$ cat src/rtl/uart_tx_param.sv
// uart_tx_param: FIFO-buffered UART transmitter with configurable frame format.
//
// Words written into a small TX FIFO are sent as UART frames:
//   start (0), DATA_W data bits LSB first, optional parity, STOP_BITS stop (1).
// Each bit lasts DIV = CLK_FREQ/BAUD clocks. Frames are sent back to back
// while tx_en=1 and the FIFO has data.
//
// Ports
//   clk        : clock, rising edge
//   rst        : asynchronous reset, active low
//   tx_en      : 1 allows a new frame to start (never aborts a running frame)
//   wr_en      : FIFO write strobe (dropped while full, which sets overflow)
//   wr_data    : word to transmit
//   full/empty : FIFO occupancy flags, decoded from the registered count
//   overflow   : sticky, set by a dropped write, cleared by reset only
//   serial_out : registered UART line, idle high
//   busy       : transmitter not idle
//   baud_tick  : pulse on the last clock of every bit period
//   frame_done : pulse on the last clock of the final stop bit
module uart_tx_param #(
    parameter int CLK_FREQ   = 66000000,
    parameter int BAUD       = 9600,
    parameter int DATA_W     = 8,
    parameter int PARITY     = 0,
    parameter int STOP_BITS  = 1,
    parameter int FIFO_DEPTH = 4
) (
    input  logic              clk,
    input  logic              rst,
    input  logic              tx_en,
    input  logic              wr_en,
    input  logic [DATA_W-1:0] wr_data,
    output logic              full,
    output logic              empty,
    output logic              overflow,
    output logic              serial_out,
    output logic              busy,
    output logic              baud_tick,
    output logic              frame_done
);
    localparam int DIV  = CLK_FREQ / BAUD;
    localparam int CW   = (DIV > 2) ? $clog2(DIV) : 1;
    localparam int AW   = (FIFO_DEPTH > 2) ? $clog2(FIFO_DEPTH) : 1;
    localparam int CNTW = AW + 1;
    localparam int BW   = $clog2(DATA_W);

    localparam logic [CW-1:0]   DIV_LAST = CW'(DIV - 1);
    localparam logic [CNTW-1:0] DEPTH_C  = CNTW'(FIFO_DEPTH);
    localparam logic [BW-1:0]   BIT_LAST = BW'(DATA_W - 1);

    generate
        if (DIV < 2) begin : g_bad_div
            $error("uart_tx_param: CLK_FREQ/BAUD must be at least 2");
        end
        if (DATA_W < 5 || DATA_W > 9) begin : g_bad_width
            $error("uart_tx_param: DATA_W must be 5..9");
        end
        if (PARITY < 0 || PARITY > 2) begin : g_bad_parity
            $error("uart_tx_param: PARITY must be 0, 1 or 2");
        end
        if (STOP_BITS != 1 && STOP_BITS != 2) begin : g_bad_stop
            $error("uart_tx_param: STOP_BITS must be 1 or 2");
        end
        if (FIFO_DEPTH < 2 || (FIFO_DEPTH & (FIFO_DEPTH - 1)) != 0) begin : g_bad_depth
            $error("uart_tx_param: FIFO_DEPTH must be a power of 2, at least 2");
        end
    endgenerate

    typedef enum logic [2:0] {
        ST_IDLE, ST_START, ST_DATA, ST_PARITY, ST_STOP
    } state_e;

    // ---------------- TX FIFO ----------------
    logic [DATA_W-1:0] mem [FIFO_DEPTH];
    logic [AW-1:0]     wr_ptr_q, rd_ptr_q;
    logic [CNTW-1:0]   count_q, count_d;
    logic              ovf_q;
    logic              wr_ok, pop;
    logic [DATA_W-1:0] head;

    assign full     = (count_q == DEPTH_C);
    assign empty    = (count_q == '0);
    assign overflow = ovf_q;
    assign wr_ok    = wr_en && !full;
    assign head     = mem[rd_ptr_q];

    // Pop only ever happens with count > 0, so write-to-empty and pop never coincide.
    always_comb begin
        count_d = count_q;
        if (wr_ok && !pop)      count_d = count_q + 1'b1;
        else if (!wr_ok && pop) count_d = count_q - 1'b1;
    end

    // Storage needs no reset: pointers and count define what is valid.
    always_ff @(posedge clk) begin
        if (wr_ok) mem[wr_ptr_q] <= wr_data;
    end

    always_ff @(posedge clk or negedge rst) begin
        if (!rst) begin
            wr_ptr_q <= '0;
            rd_ptr_q <= '0;
            count_q  <= '0;
            ovf_q    <= 1'b0;
        end else begin
            if (wr_ok)         wr_ptr_q <= wr_ptr_q + 1'b1;
            if (pop)           rd_ptr_q <= rd_ptr_q + 1'b1;
            if (wr_en && full) ovf_q    <= 1'b1;
            count_q <= count_d;
        end
    end

    // ---------------- Transmitter FSM ----------------
    state_e            state_q, state_d;
    logic [CW-1:0]     cnt_q, cnt_d;      // clock within the current bit
    logic [BW-1:0]     bit_q, bit_d;      // data bit index, reused as stop bit index
    logic [DATA_W-1:0] shift_q, shift_d;
    logic              par_q, par_d;
    logic              line_q, line_d;
    logic              tick, last_stop, can_start;

    assign tick       = (state_q != ST_IDLE) && (cnt_q == DIV_LAST);
    assign last_stop  = (STOP_BITS == 1) || (bit_q == BW'(1));
    assign can_start  = tx_en && !empty;
    assign busy       = (state_q != ST_IDLE);
    assign baud_tick  = tick;
    assign serial_out = line_q;

    // line_d is the value the line takes for the state being entered, so the
    // registered line stays aligned with state_q and the bit counter.
    always_comb begin
        state_d    = state_q;
        cnt_d      = cnt_q;
        bit_d      = bit_q;
        shift_d    = shift_q;
        par_d      = par_q;
        line_d     = line_q;
        pop        = 1'b0;
        frame_done = 1'b0;
        if (state_q != ST_IDLE) cnt_d = tick ? '0 : cnt_q + 1'b1;
        case (state_q)
            ST_IDLE: begin
                cnt_d  = '0;
                line_d = 1'b1;
                if (can_start) pop = 1'b1;
            end
            ST_START: if (tick) begin
                state_d = ST_DATA;
                bit_d   = '0;
                line_d  = shift_q[0];
            end
            ST_DATA: if (tick) begin
                if (bit_q == BIT_LAST) begin
                    bit_d = '0;
                    if (PARITY != 0) begin
                        state_d = ST_PARITY;
                        line_d  = par_q;
                    end else begin
                        state_d = ST_STOP;
                        line_d  = 1'b1;
                    end
                end else begin
                    bit_d   = bit_q + 1'b1;
                    shift_d = shift_q >> 1;
                    line_d  = shift_q[1];
                end
            end
            ST_PARITY: if (tick) begin
                state_d = ST_STOP;
                line_d  = 1'b1;
            end
            ST_STOP: if (tick) begin
                if (last_stop) begin
                    frame_done = 1'b1;
                    state_d    = ST_IDLE;
                    line_d     = 1'b1;
                    if (can_start) pop = 1'b1;  // chain the next frame with no idle gap
                end else begin
                    bit_d = bit_q + 1'b1;
                end
            end
            default: state_d = ST_IDLE;
        endcase
        // Frame is captured here; later FIFO writes cannot touch it.
        if (pop) begin
            state_d = ST_START;
            cnt_d   = '0;
            bit_d   = '0;
            shift_d = head;
            par_d   = (^head) ^ (PARITY == 2);
            line_d  = 1'b0;
        end
    end

    always_ff @(posedge clk or negedge rst) begin
        if (!rst) begin
            state_q <= ST_IDLE;
            cnt_q   <= '0;
            bit_q   <= '0;
            shift_q <= '0;
            par_q   <= 1'b0;
            line_q  <= 1'b1;
        end else begin
            state_q <= state_d;
            cnt_q   <= cnt_d;
            bit_q   <= bit_d;
            shift_q <= shift_d;
            par_q   <= par_d;
            line_q  <= line_d;
        end
    end

endmodule

$ cat config.mk
export PLATFORM = ihp-sg13g2
export DESIGN_NAME = uart_tx_param
export DESIGN_NICKNAME = d
export VERILOG_FILES = /design/src/rtl/uart_tx_param.sv
export SDC_FILE = /design/constraint.sdc
export NUM_CORES = 1
export LEC_CHECK = 0
export BUFFER_PORTS_ARGS = -buffer_cell sg13g2_buf_2
export CAP_MARGIN = 20
export CORE_MARGIN = 24
export CORE_UTILIZATION = 35
export CTS_CLUSTER_DIAMETER = 80
export DETAILED_ROUTE_END_ITERATION = 8
export SLEW_MARGIN = 15
export SYNTH_ARGS = -nofsm -noshare
export SYNTH_HDL_FRONTEND = slang
export SYNTH_SLANG_ARGS = --single-unit
$ cat constraint.sdc
create_clock -name clk -period 2.3 [get_ports clk]
set_clock_uncertainty 0.15 [all_clocks]
set_input_delay 0.46 -clock clk [delete_from_list [all_inputs] [get_ports clk]]
set_output_delay 0.46 -clock clk [all_outputs]
set_load 0.05 [all_outputs]
Yosys cells after proc, flatten, opt, wreduce, memory -nomap -nowiden
Memories as Yosys holds them, arrays and structs flattened.
Cells that the tools add are included.

word-level totals
  memory bits (read-only) = 0
  flip-flop bits (word level) = 36
  bits of input ports = 12
  word-level logic and storage cells = 89
  memories = 1
  memory bits (writable) = 32
  latch bits = 0

memory list
  memory  words  bits a word  rd ports  clocked after memory_dff  write ports  RTL line  text
  mem     4      8            1         0                         1            74        logic [DATA_W-1:0] mem [FIFO_DEPTH];

cells by class
  $mul = 0
  reduce and logical (&&, ||, !) cells = 24
  bitwise operators = 0
  shifts and indexed selects = 0
  eq/ne operators = 15
  div/mod/pow operators = 0
  $lt $le $gt $ge = 0
  $add $sub $neg = 6
  muxes and demuxes = 34

operators by type and width
  kind                   number
  $mux 13                4
  $mux 3                 11
  $mux 8                 4
  $ne 3x3->1 const B     5
  $pmux 3 s5             1
  $add 13x1->13 const B  1
  $eq 13x13->1 const B   1
  $mux 1                 11
  $eq 3x3->1 const B     3
  $reduce_bool 3->1      3
  $add 3x1->3 const B    2
  $eq 3x2->1 const B     2
  $logic_and 1x1->1      6
  $logic_not 3->1        2
  $pmux 3 s2             1
  $reduce_and 3->1       2
  $reduce_and 6->1       1
  $reduce_bool 2->1      3
  $reduce_bool 6->1      1
  $add 2x1->2 const B    2
  $logic_not 1->1        4
  $ne 2x2->1 const B     2
  $pmux 1 s4             1
  $reduce_and 4->1       1
  other kinds (5)        5

Depth between registers and ports, before layout
Gate-level depths: netlist of the first run.

  depth after elaboration = 9
  depth in mapped cells = 6
  mapped depth without buffers = 5

Least setup slack after synthesis of the first run
Ideal clock, no wire load.

  path type = register -> output
  from = register cnt_q[9]
  to = output port frame_done
  arrival = 1.421 ns
  path slack = 0.269 ns
  stages on the path, launching flop included = 5
  data required time = 1.690 ns
  path buffers = 0
  cells stage by stage = dfrbpq_1 -> nand4_1 -> nor4_1 -> nand2_1 -> nor4_1

on the way
  longest elaborated chain between the ends = 4

RTL lines
  element                 RTL line  text
  start, declared         115       logic [CW-1:0] cnt_q, cnt_d;
  start signal, assigned  205       cnt_q <= cnt_d;
  $eq 13x13->1            122       assign tick = (state_q != ST_IDLE) && (cnt_q == DIV_LAST);
  $logic_and 1x1->1       122
  $mux 1                  172       ST_STOP: if (tick) begin
  $mux 1                  141       case (state_q)
  end, declared           39        output logic frame_done

Every way passes these cells.

Worst setup path after layout of the first run
Same ends and word-level chain as after synthesis.

==> results.sh, run 1 <==
export IMPL_clk_pin_slew_ps=30
export IMPL_critical_path_class="reg2out"
export IMPL_hpwl_mm=6.42
export IMPL_layout_cells_non_filler=352
export IMPL_slew_limit_headroom_pct=82.6
export IMPL_violations="max-fanout violations"
export IMPL_clock_latency_ps=330
export IMPL_min_period_ps=2080
export IMPL_post_cts_resized=0
export IMPL_dp_cells=323
export IMPL_synth_top_area_share_pct=56.3
export IMPL_slew_viol_final=0
export IMPL_synth_warnings=1
export IMPL_grt_pass1_vias=2281
export IMPL_row_count=33
export IMPL_max_freq_ghz=0.481
export IMPL_die_area_um2=31700
export IMPL_ys_types=28
export IMPL_numCtsBuffers=17
export IMPL_io_pins=19
export IMPL_overflow=0
export IMPL_cts_hold_buf=0
export IMPL_drive_above_1_share_pct=10.5
export IMPL_final_net_count=354
export IMPL_multi_input_area_um2=2430
export IMPL_grt_max_degree=17
export IMPL_cts_max_level=4
export IMPL_cts_buffer_depth=2
export IMPL_post_route_drc_count=0
export IMPL_grt_pass1_wl_mm=14.5
export IMPL_netlist_instances=270
export IMPL_place_gp_congestion=0.491
export IMPL_port_buffers=18
export IMPL_cts_tree="done"
export IMPL_rsz0062_at_grt="false"
export IMPL_postCtsSetupBuffers=0
export IMPL_ir_drop_mv=5.12
export IMPL_fillers=947
export IMPL_tap_cells=0
export IMPL_yosysTopAreaCell="dfrbpq_1"
export IMPL_regArea_um2=3330
export IMPL_status="finished with violations"
export IMPL_synth_common_cells="dfrbpq_1 (68), mux2_1 (50), nor2_1 (21), inv_1 (13), nand2_1 (13)"
export IMPL_start_kind="register"
export IMPL_firstDrtPassIters=4
export IMPL_vias=2082
export IMPL_clock_sinks=68
export IMPL_synth_seq_area_share_pct=56.3
export IMPL_syn_avg_cell_area_um2=21.9
export IMPL_ys_ff_latch=68
export IMPL_setup_viol=0
export IMPL_cts_root_buf="buf_4"
export IMPL_die_w_um=178
export IMPL_diodes=0
export IMPL_vias_per_cell=5.91
export IMPL_synthTopCellsByArea="dfrbpq_1 (56%), mux2_1 (15%), mux4_1 (5.1%)"
export IMPL_pre_cts_slack_ps=451
export IMPL_antenna_found_initial=0
export IMPL_ant_nets=0
export IMPL_hold_class="reg2reg"
export IMPL_yosysMostFrequentCell="dfrbpq_1"
export IMPL_gr_usage_all_layers_pct=4.11
export IMPL_worstMarginPinSlew_ps=435
export IMPL_synth_top_flop_cell="dfrbpq_1"
export IMPL_critPathArrivalTime_ps=1470
export IMPL_hold_violations=0
export IMPL_crit_fanout=5
export IMPL_end_kind="output pin"
export IMPL_drt_iter0_drc=48
export IMPL_area_growth_pct=14.8
export IMPL_start_util_pct=36.6
export IMPL_setup_slack_ps=221
export IMPL_drt_total_wl_mm=8.85
export IMPL_chipHeight_um=178
export IMPL_synth_area_um2=5920
export IMPL_core_um2=16200
export IMPL_crit_required_ps=1690
export IMPL_cap_violations=0
export IMPL_tns_ps=0
export IMPL_period_share_pct=90.4
export IMPL_p_leak_nw=625
export IMPL_pwr_density_cell_nw_per_um2=523
export IMPL_drv_fanout=1
export IMPL_avgRoutedWirePerCell_um=25.1
-- registers in the layout, indices dropped and copies added (netlist names) --
signal	count
mem	32
cnt_q	13
shift_q	8
bit_q	3
count_q	3
state_q	3
rd_ptr_q	2
wr_ptr_q	2
overflow	1
serial_out	1
-- layout make-up --
type / instances / area share, %
flip-flops and latches: 68 / 49.0
multi-input cells: 177 / 35.8
clock buffers: 17 / 5.76
repair buffers: 33 / 4.00
tie cells: 32 / 3.42
inverters: 13 / 1.04
clock inverters: 12 / 0.961
-- logic make-up (layout without fill, tap and decap cells) --
family                    Yosys count  in the layout  share of synthesized area (%)
DFF                                68             68                           56.3
xor gates and xnor gates           18             18                           4.41
and+or+nand+nor                    78             78                           12.1
AOI/OAI and AO/OA                  23             23                           3.92
muxes                              58             58                           20.5
buffers and inverters              24             75                           2.67
other                               1             32                          0.123
-- final timing paths --
path,slack [ps],from,cells after the start,endpoint
worst max-delay path,220,cnt_q[9],5,frame_done
worst min-delay path,130,overflow,1,overflow
worst max register to register,580,cnt_q[9],6,shift_q[1]
worst min register to register,130,overflow,1,overflow
max in group asynchronous,1240,rst,3,count_q[2]
min in group asynchronous,220,rst,1,cnt_q[7]
-- per-layer routing --
metal / global-route usage, % / wire length (µm) / vias to the layer above
Metal5: 0 / 0 / -
Metal4: 0 / 28 / 0
Metal3: 6.86 / 3970 / 14
Metal2: 9.88 / 4850 / 922
Metal1: - / - / 1146
-- metrics by stage --
step / area [µm²] / power, mW / utilization, % / hold WS, ps
global route: 6800 / 3.71 / 42.1 / 143
finish: 6800 / 3.55 / 42.1 / 135
floorplan: 6150 / 2.56 / - / 140
CTS: 6790 / 3.59 / 42.0 / 139
detailed placement: 6330 / 2.70 / 39.2 / 130
global placement: 6330 / 2.69 / 39.2 / 128
-- report_power, final --
group          internal (mW)  switching (mW)
registers               2.04           0.127
clock network          0.539           0.331
logic                  0.309           0.209
total                   2.89           0.667
-- cells in the final DEF, fill, tap and decap left out, drive strengths merged --
cell	instances
a21o	1
a21oi	8
a221oi	3
a22oi	2
and2	6
and3	4
and4	3
buf	50
dfrbpq	68
inv	25
mux2	50
mux4	8
nand2	13
nand2b	2
nand3	7
nand3b	2
nand4	5
nor2	21
nor3	8
nor4	5
o21ai	9
or2	1
or4	1
tiehi	32
xnor2	7
xor2	11
-- critical path, cell delays in order (launching register included) --
cell and delay [ps]:
dfrbpq_1 230, nand4_1 180, nor4_2 190, nand2_1 200, nor4_1 150, buf_2 190
(Power assumes the default switching activity.)
==> run 2, diff against run 1 <==
==> constraint.sdc (replaced) <==
create_clock -name clk -period 2.3 [get_ports clk]
set_clock_uncertainty 0.15 [all_clocks]
set_input_delay 0.115 -clock clk [delete_from_list [all_inputs] [get_ports clk]]
set_output_delay 0.115 -clock clk [all_outputs]
set_load 0.05 [all_outputs]
==> results.sh, run 2 (synthesized netlist as in run 1, its figures left out) <==
export IMPL_status="finished with violations"
export IMPL_violations="max-fanout violations"
export IMPL_avgRoutedWirePerCell_um=24.5
export IMPL_worstMarginPinSlew_ps=432
export IMPL_period_share_pct=81.4
export IMPL_final_net_count=365
export IMPL_slew_viol_final=0
export IMPL_post_route_drc_count=0
export IMPL_hold_ws_ps=127
export IMPL_io_pins=19
export IMPL_metal3_usage_pct=7.19
export IMPL_vias=2154
export IMPL_overflow=0
export IMPL_rsz0062_at_grt="false"
export IMPL_min_period_ps=1870
export IMPL_cts_root_buf="buf_4"
export IMPL_max_freq_ghz=0.534
export IMPL_cap_violations=0
export IMPL_tap_cells=0
export IMPL_cts_buffer_depth=2
export IMPL_use_metal4_pct=0
export IMPL_gr_usage_all_layers_pct=4.15
export IMPL_start_kind="register"
export IMPL_clock_sinks=68
export IMPL_slew_limit_headroom_pct=82.8
export IMPL_setup_slack_ps=427
export IMPL_chipHeight_um=178
export IMPL_hpwl_mm=6.48
export IMPL_final_common_cell="dfrbpq_1"
export IMPL_clock_latency_ps=330
export IMPL_area_growth_pct=17.7
export IMPL_largest_register_ffs=32
export IMPL_reg_largest_list="mem (32), cnt_q (13), shift_q (8)"
export IMPL_clk_pin_slew_ps=30
export IMPL_end_kind="output pin"
export IMPL_die_w_um=178
export IMPL_antenna_found_initial=0
export IMPL_ant_nets=0
export IMPL_vias_per_cell=5.93
export IMPL_firstDrtPassIters=4
export IMPL_p_leak_nw=617
export IMPL_setup_viol=0
export IMPL_critPathArrivalTime_ps=1610
export IMPL_start_util_pct=36.6
export IMPL_final_cell_mix="dfrbpq_1 (68), mux2_1 (50), tiehi (32)"
export IMPL_postCtsSetupBuffers=0
export IMPL_hold_violations=0
export IMPL_hold_class="reg2reg"
export IMPL_grt_busiest_layer="Metal2"
export IMPL_pwr_density_cell_nw_per_um2=511
export IMPL_critical_path_class="reg2out"
export IMPL_metal2_usage_pct=9.63
export IMPL_ir_drop_mv=4.65
export IMPL_crit_fanout=5
export IMPL_tns_ps=0
export IMPL_grt_pass1_wl_mm=14.6
export IMPL_dp_cells=323
export IMPL_fillers=948
export IMPL_grt_pass1_vias=2397
export IMPL_drt_iter0_drc=32
export IMPL_cts_max_level=4
export IMPL_grt_max_degree=17
export IMPL_crit_required_ps=2040
export IMPL_port_buffers=18
export IMPL_drv_fanout=1
export IMPL_numCtsBuffers=17
export IMPL_die_area_um2=31700
export IMPL_core_um2=16200
export IMPL_cts_tree="done"
export IMPL_multi_input_area_um2=2420
export IMPL_drive_above_1_share_pct=9.92
export IMPL_layout_cells_non_filler=363
export IMPL_row_count=33
export IMPL_place_gp_congestion=0.494
export IMPL_drt_total_wl_mm=8.89
export IMPL_diodes=0
export IMPL_regMostFlops="mem"
export IMPL_pre_cts_slack_ps=508
export IMPL_regArea_um2=3330
## run 2: cell types whose count changed in the layout (fill, tap and decap cells not counted)
| cell | previous run | this run |
|---|---|---|
| nor4_1 | 3 | 4 |
| dlygate4sd3_1 | 0 | 11 |
| nor4_2 | 2 | 1 |
## run 2: worst paths after layout
| kind | start | endpoint | slack (ps) | cells after the start |
|---|---|---|---|---|
| setup reg to reg | cnt_q[9] | shift_q[4] | 490 | 6 |
| hold reg to reg | rd_ptr_q[1] | rd_ptr_q[1] | 130 | 1 |
| min in group asynchronous | rst | state_q[1] | 220 | 2 |
| hold / removal | rd_ptr_q[1] | rd_ptr_q[1] | 130 | 1 |
| max in group asynchronous | rst | wr_ptr_q[0] | 1260 | 4 |
| setup / recovery | cnt_q[9] | frame_done | 430 | 5 |
## run 2: worst max-delay path, stage by stage (launching register included)
cell	delay (ps)
dfrbpq_1	240
nand4_1	160
nor4_1	290
nand2_1	250
nor4_1	150
buf_2	190
## run 2: power breakdown
group | total (mW) | switching, mW | internal, mW
Sequential | 2.16 | 0.122 | 2.04
Combinational | 0.528 | 0.208 | 0.319
Clock | 0.874 | 0.335 | 0.539
## run 2: layout make-up
cell class,count,share of cell area [%]
inverters,13,1.02
clock inverters,12,0.937
repair buffers,44,6.48
tie cells,32,3.33
clock buffers,17,5.62
multi-input cells,177,34.8
flip-flops and latches,68,47.8
## run 2: metrics by stage
| step | utilization (%) | power [mW] | instance area [µm²] |
|---|---|---|---|
| 2_1_floorplan | - | 2.56 | 6150 |
| 3_3_place_gp | 39.2 | 2.68 | 6330 |
| 3_5_place_dp | 39.2 | 2.70 | 6330 |
| 4_1_cts | 43.1 | 3.60 | 6970 |
| 5_1_grt | 43.1 | 3.73 | 6970 |
| 6_report | 43.1 | 3.56 | 6970 |
## run 2: repair_timing
item	in CTS	in global routing
hold buffers	11	0
endpoints found under the setup margin	0	0
hold endpoints to repair	41	0
resized for setup	0	0
## run 2: layer usage
| metal | share of wire [%] | wire length [µm] |
|---|---|---|
| Metal5 | 0 | 0 |
| Metal4 | 0.71 | 63 |
| Metal3 | 46 | 4120 |
| Metal2 | 53 | 4710 |
